## config.mk

```make
export PLATFORM = asap7
export DESIGN_NAME = arrow_judge
export DESIGN_NICKNAME = d
export VERILOG_FILES = /design/src/rtl/arrow_judge.sv
export SDC_FILE = /design/constraint.sdc
export NUM_CORES = 1
export LEC_CHECK = 0
export BUFFER_PORTS_ARGS = -buffer_cell BUFx2_ASAP7_75t_R
export CAP_MARGIN = 20
export CELL_PAD_IN_SITES_DETAIL_PLACEMENT = 1
export CELL_PAD_IN_SITES_GLOBAL_PLACEMENT = 2
export CORE_ASPECT_RATIO = 0.75
export CORE_UTILIZATION = 37
export CORNER = WC
export CTS_BUF_LIST = BUFx2_ASAP7_75t_R
export CTS_CLUSTER_DIAMETER = 8
export DETAILED_ROUTE_END_ITERATION = 8
export GPL_ROUTABILITY_DRIVEN = 0
export GPL_TIMING_DRIVEN = 0
export PLACE_DENSITY_LB_ADDON = 0.1
export SLEW_MARGIN = 20
export SYNTH_ARGS = -nofsm -noshare
export SYNTH_HDL_FRONTEND = slang
export SYNTH_SLANG_ARGS = --single-unit
export TNS_END_PERCENT = 1
```

## constraint.sdc

```tcl
# times in ps, capacitances in fF
create_clock -name clk -period 930 [get_ports clk]
set_input_delay 46.5 -clock clk [delete_from_list [all_inputs] [get_ports clk]]
set_output_delay 46.5 -clock clk [all_outputs]
set_load 3 [all_outputs]
```

## src/rtl/arrow_judge.sv

```systemverilog
// Per-lane note timing judge: turns debounced arrow levels into presses and grades them against
// pending notes. Build with ARROW_JUDGE_STRAY_PENALTY_EN to clear combo on presses to idle lanes.
module arrow_judge #(
    parameter int unsigned LANES        = 4,
    parameter int unsigned WINDOW       = 32,
    parameter int unsigned PERFECT_HALF = 4,
    parameter int unsigned PTS_PERFECT  = 3,
    parameter int unsigned PTS_GOOD     = 1
) (
    input  logic                 clk,
    input  logic                 rst_n,
    input  logic [LANES-1:0]     button_state,
    input  logic                 note_valid,
    input  logic [1:0]           note_lane,
    output logic                 note_ready,
    output logic [LANES-1:0]     judge_valid,
    output logic [2*LANES-1:0]   judge_grade,
    output logic [15:0]          score,
    output logic [7:0]           combo
);

    localparam int unsigned TW   = $clog2(WINDOW);
    localparam int unsigned CW   = $clog2(LANES + 1);
    localparam logic [TW-1:0] TLOAD = TW'(WINDOW - 1);
    localparam logic [TW:0]   HALF  = (TW+1)'(WINDOW / 2);
    localparam logic [TW:0]   PHALF = (TW+1)'(PERFECT_HALF);

    typedef enum logic {StIdle, StPending} lane_st_t;

    lane_st_t            r_state [LANES];
    logic [TW-1:0]       r_timer [LANES];
    logic [LANES-1:0]    r_prev;
    logic [LANES-1:0]    r_judge_valid;
    logic [2*LANES-1:0]  r_judge_grade;
    logic [15:0]         r_score;
    logic [7:0]          r_combo;

    logic [LANES-1:0]    w_busy;
    logic [LANES-1:0]    w_press;
    logic [LANES-1:0]    w_accept;
    logic [LANES-1:0]    w_hit;
    logic [LANES-1:0]    w_miss;
    logic [LANES-1:0]    w_stray;
    logic [LANES-1:0]    w_perfect;
    logic [TW:0]         w_t    [LANES];
    logic [TW:0]         w_diff [LANES];
    logic [2*LANES-1:0]  w_grade;
    logic [17:0]         w_pts;
    logic [CW-1:0]       w_hits;
    logic [17:0]         w_score_sum;
    logic [8:0]          w_combo_sum;
    logic                w_combo_clr;

    always_comb begin
        w_press     = button_state & ~r_prev;
        w_grade     = '0;
        w_pts       = '0;
        w_hits      = '0;
        w_busy      = '0;
        w_accept    = '0;
        w_hit       = '0;
        w_miss      = '0;
        w_stray     = '0;
        w_perfect   = '0;
        for (int i = 0; i < int'(LANES); i++) begin
            w_busy[i]    = (r_state[i] == StPending);
            w_accept[i]  = note_valid && !w_busy[i] && (int'(note_lane) == i);
            w_hit[i]     = w_busy[i] & w_press[i];
            w_miss[i]    = w_busy[i] & ~w_press[i] & (r_timer[i] == '0);
            w_stray[i]   = ~w_busy[i] & w_press[i];
            // Widened unsigned distance from the window centre.
            w_t[i]       = {1'b0, r_timer[i]};
            w_diff[i]    = (w_t[i] >= HALF) ? (w_t[i] - HALF) : (HALF - w_t[i]);
            w_perfect[i] = (w_diff[i] <= PHALF);
            if (w_hit[i]) begin
                w_grade[2*i +: 2] = w_perfect[i] ? 2'b01 : 2'b10;
                w_pts  = w_pts + (w_perfect[i] ? 18'(PTS_PERFECT) : 18'(PTS_GOOD));
                w_hits = w_hits + {{(CW-1){1'b0}}, 1'b1};
            end else if (w_miss[i]) begin
                w_grade[2*i +: 2] = 2'b11;
            end
        end
        w_score_sum = {2'b00, r_score} + w_pts;
        w_combo_sum = {1'b0, r_combo} + 9'(w_hits);
`ifdef ARROW_JUDGE_STRAY_PENALTY_EN
        w_combo_clr = (|w_miss) | (|w_stray);
`else
        w_combo_clr = |w_miss;
`endif
    end

    assign note_ready  = ~w_busy[note_lane];
    assign judge_valid = r_judge_valid;
    assign judge_grade = r_judge_grade;
    assign score       = r_score;
    assign combo       = r_combo;

    always_ff @(posedge clk or negedge rst_n) begin
        if (!rst_n) begin
            // All ones so a button held through reset does not read as a press.
            r_prev        <= '1;
            r_judge_valid <= '0;
            r_judge_grade <= '0;
            r_score       <= '0;
            r_combo       <= '0;
            for (int i = 0; i < int'(LANES); i++) begin
                r_state[i] <= StIdle;
                r_timer[i] <= '0;
            end
        end else begin
            r_prev        <= button_state;
            r_judge_valid <= w_hit | w_miss;
            r_judge_grade <= w_grade;
            r_score       <= (w_score_sum[17:16] != 2'b00) ? 16'hFFFF : w_score_sum[15:0];
            if (w_combo_clr) begin
                r_combo <= '0;
            end else begin
                r_combo <= w_combo_sum[8] ? 8'hFF : w_combo_sum[7:0];
            end
            for (int i = 0; i < int'(LANES); i++) begin
                unique case (r_state[i])
                    StIdle: begin
                        if (w_accept[i]) begin
                            r_state[i] <= StPending;
                            r_timer[i] <= TLOAD;
                        end
                    end
                    StPending: begin
                        if (w_hit[i] || w_miss[i]) begin
                            r_state[i] <= StIdle;
                        end else begin
                            r_timer[i] <= r_timer[i] - 1'b1;
                        end
                    end
                    default: r_state[i] <= StIdle;
                endcase
            end
        end
    end

endmodule

```

Yosys cells after proc, flatten, opt, wreduce, memory -nomap -nowiden --
Cells that the tools add are included. Widths: inputs -> output; s select.
Cells by class: multiplexer cells 57, bitwise gates (word level) 24, equal/unequal tests 11, add/sub/neg operators 20, magnitude comparators 9, reductions and logical operators 27
Operators with widths (number):
- $mux 18 | 4
- $add 18x2->18 | 3
- $mux 5 | 8
- $pmux 5 s2 | 4
- $mux 2 | 17
- $le 6x3->1 const B | 4
- $mux 6 | 4
- $sub 5x5->6 const A | 4
- $sub 5x5->6 const B | 4
- $ge 5x5->1 const B | 4
- $logic_not 5->1 | 4
- $sub 5x1->5 const B | 4
- $add 16x18->18 | 1
- $mux 16 | 1
- $mux 8 | 2
- $ne 2x2->1 const B | 8
- $and 1x1->1 | 12
- $mux 1 | 10
- $add 8x3->9 | 1
- $not 1->1 | 9
- $logic_and 1x1->1 | 8
- $pmux 1 s2 | 4
- $reduce_and 2->1 | 4
- $add 3x1->3 const B | 2
- other kinds (14) | 22
Word-level totals: bits in registers 64, input bits 9, output and inout bits 37, logic and storage cells 161

Depth between registers and ports, before layout --
Gate-level depths: netlist (run 1).
depth after elaboration 14, mapped depth 19, depth with buffers taken out 18

Worst setup path after synthesis (run 1) --
No wires, ideal clock.
path kind register to register, start point register r_timer[17] in the netlist's numbering, end point register r_score[14] (netlist: score[14]), data required time 895.2 ps, path buffers 0, data arrival time 996.2 ps, clock period less this slack 1030.9 ps, library setup time 34.8 ps, slack -100.9 ps, cell stages (with the launch flop) 19, cells stage by stage DFFASRHQNx1 -> OR2x2 -> OA211x2 -> OA211x2 -> OR3x1 -> OAI21x1 -> FAx1 -> OA22x2 -> NAND2x1 -> FAx1 -> NOR2x1 -> AO21x1 -> FAx1 -> MAJx2 -> OR2x2 -> OAI22x1 -> AO21x2 -> NAND2x1 -> OA31x2
On the way: word-level cells in the longest chain between the ends 14, elaborated cells between the ends (all ways) 16, classes of those cells add/sub (6); order compare (2); mux (7); reduce/logical (1)
Ends and longest elaborated chain:
- start, declared | line 31 | logic [TW-1:0] r_timer [LANES];
- start signal, assigned by index | line 132 | r_timer[i] <= r_timer[i] - 1'b1;
- $sub 5x5->6 / $ge 5x5->1 (equally long branches) | line 73 | w_diff[i] = (w_t[i] >= HALF) ? (w_t[i] - HALF) : (HALF - w_t[i]);
- $mux 6 * | line 73
- $le 6x3->1 * | line 74 | w_perfect[i] = (w_diff[i] <= PHALF);
- $mux 2 * | line 77 | w_pts = w_pts + (w_perfect[i] ? 18'(PTS_PERFECT) : 18'(PTS_GOOD));
- $mux 18 * | line 75 | if (w_hit[i]) begin
- $add 18x2->18 | line 77
- $mux 18 * | line 75
- $add 18x2->18 | line 77
- $mux 18 * | line 75
- $add 18x2->18 | line 77
- $mux 18 * | line 75
- $add 16x18->18 * | line 83 | w_score_sum = {2'b00, r_score} + w_pts;
- $reduce_bool 2->1 | line 114 | r_score <= (w_score_sum[17:16] != 2'b00) ? 16'hFFFF : w_score_sum[15:0];
- $mux 16 * | line 114
- end signal, assigned | line 114
- end, declared | line 35 | logic [15:0] r_score;
Every way passes the cells marked *; elsewhere a longest branch is shown, timed or not. A chain may end at the register's enable or synchronous reset.

Worst setup path in the final report (run 1) --
start point register r_timer[17] in the netlist's numbering, end point register r_score[0] (netlist: score[0])
On the way: word-level cells in the longest chain between the ends 14, elaborated cells between the ends (all ways) 16, classes of those cells add/sub (6); order compare (2); mux (7); reduce/logical (1)
Ends and longest elaborated chain (line):
- $sub 5x5->6 / $ge 5x5->1 (equally long branches) | 73
- $mux 6 * | 73
- $le 6x3->1 * | 74
- $mux 2 * | 77
- $mux 18 * | 75
- $add 18x2->18 | 77
- $mux 18 * | 75
- $add 18x2->18 | 77
- $mux 18 * | 75
- $add 18x2->18 | 77
- $mux 18 * | 75
- $add 16x18->18 * | 83
- $reduce_bool 2->1 * | 114
- $mux 16 * | 114
Marks and branches as above.

==> flow_summary.json, run 1 <==
{
  "powerDensity_mw_per_mm2": 3490,
  "m4_length_um": 65,
  "crit_end": "score[0]$_DFF_PN0_",
  "core_um2": 157,
  "required_ps": 995,
  "clk_path_buf_depth": 2,
  "arrival_ps": 1071,
  "grt_setup_unrepaired": "yes",
  "cts_tree": "done",
  "r2r_start": "r_timer[17]$_DFFE_PN0P_",
  "drc": 0,
  "synthTopCellsByArea": "DFFASRHQNx1 41%, OA21x2 5.7%, AO21x1 5.6%",
  "synth_warnings": 1,
  "clock-root-buffer": "BUFx2",
  "hold_violations": 0,
  "rr_endpoint": "score[0]$_DFF_PN0_",
  "post-route-min-period_ps": 1006,
  "synth_top_area_cell": "DFFASRHQNx1",
  "ys.flop_type": "DFFASRHQNx1",
  "fill_cells": 1103,
  "wl_m3_um": 617,
  "synth-async-reset-ratio_pct": 100,
  "dpl.hpwl_um": 981,
  "m2Wirelength_um": 599,
  "period_share_pct": 108,
  "netlist_instances": 444,
  "fin_nets": 633,
  "fin_hold_ws_ps": 15.2,
  "synth.most_common_cell": "INVx1",
  "fp.dieW_um": 16.6,
  "slew_viol_final": 0,
  "wl_per_cell_um": 1.87,
  "r2r_cells": 24,
  "multi_input_area_um2": 30.3,
  "syn_area_um2": 59.5,
  "critPathLaunchType": "register",
  "synth_area_per_cell_um2": 0.134,
  "grt_pass1_vias": 4359,
  "numCtsBuffers": 9,
  "min_delay_path_depth": 3,
  "ir_drop_mv": 1.17,
  "register_area_um2": 24.3,
  "synth_top_area_share_pct": 40.7,
  "drtIter0Drc": 68,
  "cp_max_fo": 6,
  "setup_tns_ps": -963,
  "routed_wl_um": 1310,
  "tightest_slew_ps": 119,
  "dieHeight_um": 13.0,
  "fmax_mhz": 994,
  "path_class": "register to register",
  "start_util_pct": 37.8,
  "num_rows": 40,
  "cp-startpoint": "r_timer[17]$_DFFE_PN0P_",
  "grt_usage_pct": 7.74,
  "p_total_w": 0.000257,
  "io_pins": 46,
  "clk_pin_slew_ps": 49,
  "synth.top_cells.by_count": "76 x INVx1, 64 x DFFASRHQNx1, 38 x AO21x1, 33 x OA21x2, 28 x OR3x1",
  "cap_violations": 0,
  "end_kind": "register",
  "area_growth_pct": 24.0,
  "hold_path_class": "input port to register",
  "clock_latency_ps": 99,
  "yosysSeqAreaShare_pct": 40.7,
  "drive_above_1_share_pct": 38.3,
  "cts.sinks": 64,
  "grt_max_degree": 31,
  "die_area_um2": 216,
  "failed_checks": "setup timing",
  "regToRegSetupSlack_ps": -76,
  "outcome": "finished, violations left",
  "final_antenna_net_count": 0,
  "diodes": 0,
  "fin_skew_ps": 8.88,
  "fin_ws_ps": -76.1,
  "dr_total_vias": 4551,
  "overflow": 0,
  "htree_num_levels": 3,
  "ys_seq_elements": 64,
  "dr.pass1.iters": 4,
  "power.leakage_nw": 821,
  "slew_headroom_pct": 62.8,
  "finalSetupViolCount": 16,
  "routed_via_density": 6.48,
  "io_buffers": 44,
  "grt_pass1_wl_um": 2140,
  "dp_slack_ps": -145,
  "synth_cell_types": 43
}
## critical path: stages, from the launching register on
cell and delay [ps]:
DFFASRHQNx1 121, OR2x2 47, OA211x2 51, OA211x2 61, OR3x1 48, OAI21x1 19, FAx1 84, BUFx2 45
BUFx2 30, BUFx2 29, BUFx2 28, BUFx2 28, BUFx2 27, BUFx2 28, BUFx2 28, BUFx2 28
BUFx2 28, BUFx2 29, OAI22x1 18, AO221x2 41, AO21x2 53, BUFx6f 36, NAND2x2 16, BUFx6f 31
OAI22x1 17
## placed cells by master (no fill, tap or decap), drive strengths merged, types with 2 or more instances in the layout
cell,instances
INV,85
AO21,39
FA,7
AND4,7
MAJ,2
BUF,124
OR3,28
OR4,10
OR5,7
AOI211,2
OA21,33
AO211,3
OAI22,4
OAI21,6
AND2,26
NAND2,21
TIEHI,64
OR2,15
NOR3,2
XNOR2,6
OA211,8
XOR2,2
AO221,5
AND3,18
DFFASRHQN,64
AOI21,14
NOR2,15
## worst min-delay path by stage
stage,start,end,slack (ps)
after floorplan,rst_n,r_prev[0]$_DFF_PN1_,4
final,note_lane[1],r_state[3]$_DFF_PN0_,15
after global routing,note_lane[1],r_state[3]$_DFF_PN0_,5
after CTS,note_lane[1],r_state[3]$_DFF_PN0_,5
after global placement,button_state[0],r_prev[0]$_DFF_PN1_,59
after detailed placement,rst_n,r_timer[6]$_DFFE_PN0P_,54
## report_power, final
part	leakage, nW	total [W]	switching, W	internal, W
sequential	158	0.0000954	0.0000165	0.0000787
clock	14.0	0.0000326	0.0000227	0.00000987
combinational	649	0.000130	0.0000639	0.0000650
total	821	0.000257	0.000103	0.000153
## layer usage
metal | vias up | global-route usage, % | part of all wire [%]
M7 | - | 0 | 0
M6 | 0 | 0 | 0
M5 | 0 | 2.05 | 2.4
M4 | 39 | 2.23 | 4.9
M3 | 141 | 14.7 | 47
M2 | 2609 | 19.0 | 46
M1 | 1762 | - | -
## final cells by class
class	instances	share of cell area, %
sequential	64	32.9
clock buffer	10	0.987
tap	80	3.16
buffer	15	2.05
multi-input combinational	285	41.1
inverter	79	4.76
clock inverter	6	0.494
tie	64	3.79
timing repair buffer	99	10.8
## flip-flops by register name (all words and copies together) (netlist names)
signal / flops
judge_grade: 8
judge_valid: 4
combo: 8
r_state: 4
score: 16
r_prev: 4
r_timer: 20
## kinds of logic after synthesis
family / count (synthesis) / synth area share [%]
AND/OR/NAND/NOR: 151 / 23.8
AO/OA/AOI/OAI: 117 / 21.9
buffers and inverters: 94 / 8.45
flip-flops: 64 / 40.7
adder cells (fa/ha/maj): 9 / 2.84
XOR/XNOR: 8 / 2.18
other: 1 / 0.0735
## per-stage QoR
step,std cells,util (%),instance area [um^2]
floorplan,507,-,62.4
global placement,631,43.2,68.0
detailed placement,633,43.6,68.6
CTS,702,46.9,73.8
global route,702,46.9,73.8
finish,702,46.9,73.8
## what timing repair did
action,CTS,global route
gates resized for setup,2,0
hold buffers,16,0
pin swaps,16,5
endpoints found under the setup margin,16,16
endpoints found under the hold margin,70,0
setup buffers,37,0
cloned,1,0
Note: power is estimated with default switching activity, not from simulation.
==> inputs of run 2 (changes only) <==
--- a/config.mk
+++ b/config.mk
@@ -5,6 +5,7 @@
 export SDC_FILE = /design/constraint.sdc
 export NUM_CORES = 1
 export LEC_CHECK = 0
+export ABC_AREA = 1
 export BUFFER_PORTS_ARGS = -buffer_cell BUFx2_ASAP7_75t_R
 export CAP_MARGIN = 20
 export CELL_PAD_IN_SITES_DETAIL_PLACEMENT = 1
@@ -13,7 +14,6 @@
 export CORE_UTILIZATION = 37
 export CORNER = WC
 export CTS_BUF_LIST = BUFx2_ASAP7_75t_R
-export CTS_CLUSTER_DIAMETER = 8
 export DETAILED_ROUTE_END_ITERATION = 8
 export GPL_ROUTABILITY_DRIVEN = 0
 export GPL_TIMING_DRIVEN = 0
==> run 2 against run 1 <==
  * The run still ends with setup timing unresolved
  * Non-clock buffer count decreased by 10
  * Setup slack improved by 62 ps
  * First-iteration DRC count is 18% lower
==> flow_summary.json, run 2 <==
{
  "synthAdderAreaFrac_pct": 2.57,
  "powerDensity_mw_per_mm2": 4040,
  "dp_slack_ps": -122,
  "critPathLaunchType": "register",
  "synth-compound-area-share_pct": 18.5,
  "max_stage_delay_ps": 115,
  "fin_nets": 597,
  "fmax_mhz": 1060,
  "synth_warnings": 1,
  "io_pins": 46,
  "clk_pin_slew_ps": 47,
  "cp-startpoint": "r_timer[13]$_DFFE_PN0P_",
  "period_share_pct": 102,
  "cp_max_fo": 5,
  "drc": 0,
  "placed_cell_area_um2": 64.6,
  "arrival_ps": 1033,
  "failed_checks": "setup timing",
  "cts_tree": "done",
  "routed_via_density": 5.84,
  "netlist_instances": 410,
  "start_util_pct": 37.5,
  "drtIter0Drc": 56,
  "path_class": "register to register",
  "synth_top_area_share_pct": 43.6,
  "clock-root-buffer": "BUFx2",
  "ir_drop_mv": 1.09,
  "dpl.hpwl_um": 830,
  "setup_tns_ps": -120,
  "fin_skew_ps": 8.24,
  "synth_cell_types": 33,
  "fin_ws_ps": -14.2,
  "post-route-min-period_ps": 944,
  "outcome": "finished, violations left",
  "synth_top_area_cell": "DFFASRHQNx1",
  "power.leakage_nw": 719,
  "ys.flop_type": "DFFASRHQNx1",
  "m4_length_um": 56,
  "grt_setup_unrepaired": "yes",
  "wl_m3_um": 520,
  "p_total_w": 0.000281,
  "numCtsBuffers": 9,
  "core_um2": 148,
  "overflow": 0,
  "r2r_start": "r_timer[13]$_DFFE_PN0P_",
  "area_growth_pct": 25.2,
  "dieHeight_um": 12.6,
  "grt_usage_pct": 6.71,
  "required_ps": 1019,
  "mostFrequentLayoutCell": "BUFx2",
  "yosysSeqAreaShare_pct": 43.6,
  "clock_latency_ps": 96,
  "synth.most_common_cell": "INVx1",
  "cap_violations": 0,
  "cp_top_family": "simple AND/OR/NAND/NOR gates",
  "synth_area_per_cell_um2": 0.136,
  "dr_total_vias": 3864,
  "syn_area_um2": 55.6,
  "synth-async-reset-ratio_pct": 100,
  "final_cell_mix": "106 x BUFx2, 84 x INVx1, 64 x DFFASRHQNx1, 64 x TIEHIx1, 35 x AO21x1",
  "synth_xor_area_share_pct": 2.88,
  "worst-path-buf-inv": 7,
  "grt_pass1_wl_um": 1760,
  "slew_headroom_pct": 64.3,
  "diodes": 0,
  "synthSimpleGateAreaFrac_pct": 23.3,
  "io_buffers": 45,
  "dr.pass1.iters": 3,
  "drive_above_1_share_pct": 32.9,
  "ys_seq_elements": 64,
  "fp.dieW_um": 16.2,
  "wl_per_cell_um": 1.62,
  "largest_register_ffs": 20,
  "clk_path_buf_depth": 2,
  "cp_slowest_cell": "DFFASRHQNx1",
  "routed_wl_um": 1080,
  "m2Wirelength_um": 469,
  "fill_cells": 1020,
  "finalSetupViolCount": 12,
  "top_register": "r_timer",
  "htree_num_levels": 3,
  "tightest_slew_ps": 114,
  "fin_util_pct": 46.9,
  "grt_pass1_vias": 3800,
  "cts.sinks": 64,
  "final_area_um2": 69.6,
  "final_antenna_net_count": 0,
  "synth_comb_area_leader": "simple AND/OR/NAND/NOR gates",
  "num_rows": 39,
  "synth.top_cells.by_count": "89 x INVx1, 64 x DFFASRHQNx1, 35 x AO21x1, 29 x NOR2x1, 27 x NAND2x1",
  "synthTopCellsByArea": "DFFASRHQNx1 44%, INVx1 7.0%, AO21x1 5.5%",
  "hold_violations": 0,
  "die_area_um2": 204,
  "crit_path_frequent_cell": "INVx2",
  "grt_max_degree": 30,
  "end_kind": "register",
  "slew_viol_final": 0,
  "hold_path_class": "input port to asynchronous set/reset pin"
}
==> run 2: cell count changes in the layout (fill, tap and decap cells not counted), sizes merged, moves of 8 or more <==
cell and delta:
NAND2 +14, BUF -8, OAI21 +18, OR3 -22
OA21 -19, INV +12, NOR2 +18, OR2 -13
AND2 -8
==> run 2: worst reg2reg max path: cells and delay by family (launching register included) <==
family                     cells  stage delay (ps)
adders and majority gates      3              159
DFF                            1              115
and+or+nand+nor               11              312
AOI/OAI and AO/OA              5              171
buffers and inverters          7              181
==> run 2: logic make-up after synthesis <==
logic type	after synthesis
simple gates	130
flops	64
fa+ha+maj	7
other cells	1
xor+xnor	10
buf+inv	102
compound gates	96
==> run 2: metal layers <==
metal	part of all wire [%]	GRT usage (%)
M7	0	0
M6	0	0
M5	2.7	2.05
M4	5.2	2.40
M3	48	12.9
M2	44	15.7
==> run 2: final timing paths <==
path / to / slack, ps / cells after the start
min in group clk: r_prev[0]$_DFF_PN1_ / 19 / 3
min: r_prev[3]$_DFF_PN1_ / 16 / 4
max: score[0]$_DFF_PN0_ / -14 / 26
max reg2reg: score[0]$_DFF_PN0_ / -14 / 26
min reg2reg: score[15]$_DFF_PN0_ / 89 / 1
max in group asynchronous: r_timer[17]$_DFFE_PN0P_ / 842 / 4
==> run 2: metrics by stage <==
stage,instances,hold WS (ps)
after global placement,596,59.7
after CTS,649,3.97
after detailed placement,598,60.3
after global routing,662,2.10
after floorplan,473,3.66
final,662,15.8
==> run 2: timing repair <==
action,in CTS,in global routing
gates resized for setup,7,2
endpoints found under the hold margin,22,1
setup buffers,23,12
cloned,1,0
setup endpoints to repair,16,15
pin swaps,15,11
hold buffers,13,1
==> run 2: where the power goes <==
part	switching, W	total, W	leakage (nW)	internal, W
Sequential	0.0000186	0.000104	155	0.0000851
Clock	0.0000210	0.0000314	12.7	0.0000104
Combinational	0.0000771	0.000146	551	0.0000680
==> run 2: area by class of cell <==
cell class | count | area [um^2] | area share (%)
repair buffers | 97 | 7.80 | 11.2
plain buffers | 7 | 0.700 | 1.01
inverters | 95 | 4.36 | 6.26
flip-flops and latches | 64 | 24.3 | 34.8
well taps | 78 | 2.27 | 3.27
tie cells | 64 | 2.80 | 4.02
clock buffers | 12 | 0.875 | 1.26
multi-input cells | 243 | 26.4 | 38.0
clock inverters | 2 | 0.117 | 0.168
==> inputs of run 3 (changes only) <==
--- a/config.mk
+++ b/config.mk
@@ -8,10 +8,10 @@
 export ABC_AREA = 1
 export BUFFER_PORTS_ARGS = -buffer_cell BUFx2_ASAP7_75t_R
 export CAP_MARGIN = 20
-export CELL_PAD_IN_SITES_DETAIL_PLACEMENT = 1
-export CELL_PAD_IN_SITES_GLOBAL_PLACEMENT = 2
+export CELL_PAD_IN_SITES_DETAIL_PLACEMENT = 0
+export CELL_PAD_IN_SITES_GLOBAL_PLACEMENT = 1
 export CORE_ASPECT_RATIO = 0.75
-export CORE_UTILIZATION = 37
+export CORE_UTILIZATION = 44
 export CORNER = WC
 export CTS_BUF_LIST = BUFx2_ASAP7_75t_R
 export DETAILED_ROUTE_END_ITERATION = 8
==> run 3 against run 2 <==
  * The flow still finishes with violations (setup timing)
  * Clock skew increased by 0.62 ps
  * Sequential power about the same
  * Critical path type unchanged
  * Count of clock-buffer cells in the layout decreased by 2
==> flow_summary.json, run 3 (synthesis results as in run 2) <==
{
  "outcome": "finished, violations left",
  "failed_checks": "setup timing",
  "cts_tree": "done",
  "cp_top_family": "simple AND/OR/NAND/NOR gates",
  "clk_path_buf_depth": 2,
  "ir_drop_mv": 0.933,
  "diodes": 0,
  "tightest_slew_ps": 103,
  "cts.sinks": 64,
  "worst-path-buf-inv": 6,
  "cp_slowest_cell": "DFFASRHQNx1",
  "mostFrequentLayoutCell": "BUFx2",
  "clock_latency_ps": 96,
  "arrival_ps": 1027,
  "num_rows": 35,
  "grt_max_degree": 32,
  "die_area_um2": 176,
  "fin_ws_ps": -7.33,
  "max_stage_delay_ps": 121,
  "hold_violations": 0,
  "powerDensity_mw_per_mm2": 4050,
  "final_cell_mix": "97 x BUFx2, 85 x INVx1, 64 x DFFASRHQNx1, 64 x TIEHIx1, 35 x AO21x1",
  "critPathLaunchType": "register",
  "wl_per_cell_um": 1.53,
  "grt_pass1_wl_um": 1660,
  "drtIter0Drc": 80,
  "dp_cells": 590,
  "routed_wl_um": 993,
  "period_share_pct": 101,
  "fp.dieW_um": 15.0,
  "fmax_mhz": 1070,
  "fin_skew_ps": 8.86,
  "power.leakage_nw": 716,
  "largest_register_ffs": 20,
  "path_class": "register to register",
  "grt_pass1_vias": 3772,
  "top_register": "r_timer",
  "cp_max_fo": 5,
  "placed_cell_area_um2": 64.4,
  "required_ps": 1020,
  "dieHeight_um": 11.7,
  "cap_violations": 0,
  "drive_above_1_share_pct": 32.0,
  "start_util_pct": 45.6,
  "core_um2": 122,
  "grt_usage_pct": 7.28,
  "finalSetupViolCount": 7,
  "end_kind": "register",
  "final_antenna_net_count": 0,
  "post-route-min-period_ps": 937,
  "p_total_w": 0.000280,
  "slew_viol_final": 0,
  "numCtsBuffers": 9,
  "hold_path_class": "input port to register",
  "routed_via_density": 6.06,
  "htree_num_levels": 3,
  "setup_tns_ps": -30.8,
  "overflow": 0,
  "drc": 0,
  "dpl.hpwl_um": 760,
  "dr.pass1.iters": 3,
  "slew_headroom_pct": 67.7,
  "final_area_um2": 69.0,
  "io_buffers": 45,
  "dr_total_vias": 3930,
  "fin_cells": 649,
  "io_pins": 46,
  "area_growth_pct": 24.1,
  "grt_setup_unrepaired": "yes",
  "clock-root-buffer": "BUFx2",
  "clk_pin_slew_ps": 50,
  "fin_nets": 591
}
==> run 3: cell count changes in the layout (fill, tap and decap cells not counted), sizes merged <==
cell / change
BUF: -8
INV: +3
==> run 3: worst paths after layout <==
check,from,end,slack [ps],depth (start not counted)
max in group asynchronous,rst_n,r_prev[3]$_DFF_PN1_,851,4
hold reg to reg,score[15]$_DFF_PN0_,score[15]$_DFF_PN0_,89,1
hold / removal,button_state[2],r_prev[2]$_DFF_PN1_,11,3
setup / recovery,r_timer[12]$_DFFE_PN0P_,score[5]$_DFF_PN0_,-7,25
setup reg to reg,r_timer[12]$_DFFE_PN0P_,score[5]$_DFF_PN0_,-7,25
min in group asynchronous,rst_n,r_timer[14]$_DFFE_PN0P_,20,4
==> run 3: stage by stage <==
step	utilization, %	setup slack (ps)	hold WS [ps]
floorplan	-	-37.8	3.66
global placement	52.2	-99.0	59.3
detailed placement	52.8	-108	52.4
CTS	55.9	-22.5	2.21
global route	56.6	-54.2	3.68
finish	56.6	-7.33	11.0
==> run 3: cell type report <==
cell class / instances / area (um^2)
buffer: 7 / 0.700
tie: 64 / 2.80
fill: 712 / 53.0
clock inverter: 5 / 0.321
tap: 70 / 2.04
clock buffer: 10 / 0.729
multi-input combinational: 243 / 26.4
timing repair buffer: 91 / 7.44
inverter: 95 / 4.34
sequential: 64 / 24.3
==> run 3: power breakdown <==
part	leakage [nW]	switching [W]	internal, W
clock network	13.7	0.0000230	0.00000975
logic	547	0.0000758	0.0000668
registers	155	0.0000183	0.0000851
total	716	0.000117	0.000162
==> run 3: metal layers <==
| layer | share of wire, % | wire [um] | track usage [%] | up-vias |
|---|---|---|---|---|
| M1 | - | - | - | 1538 |
| M2 | 43 | 427 | 17.2 | 2195 |
| M3 | 47 | 463 | 13.9 | 159 |
| M4 | 6.7 | 67 | 2.31 | 38 |
| M5 | 3.5 | 35 | 2.25 | 0 |
| M6 | 0 | 0 | 0 | 0 |
| M7 | 0 | 0 | 0 | - |
==> run 3: tightest hold or removal path: stages <==
cell   delay [ps]
BUFx2          23
BUFx2          34
BUFx2          32
==> run 3: timing repair <==
item,in CTS,in global routing
cloned,1,0
hold buffers,12,1
pin swaps,14,14
setup endpoints to repair,15,16
setup buffers,21,9
hold endpoints to repair,70,1
resized for setup,5,2
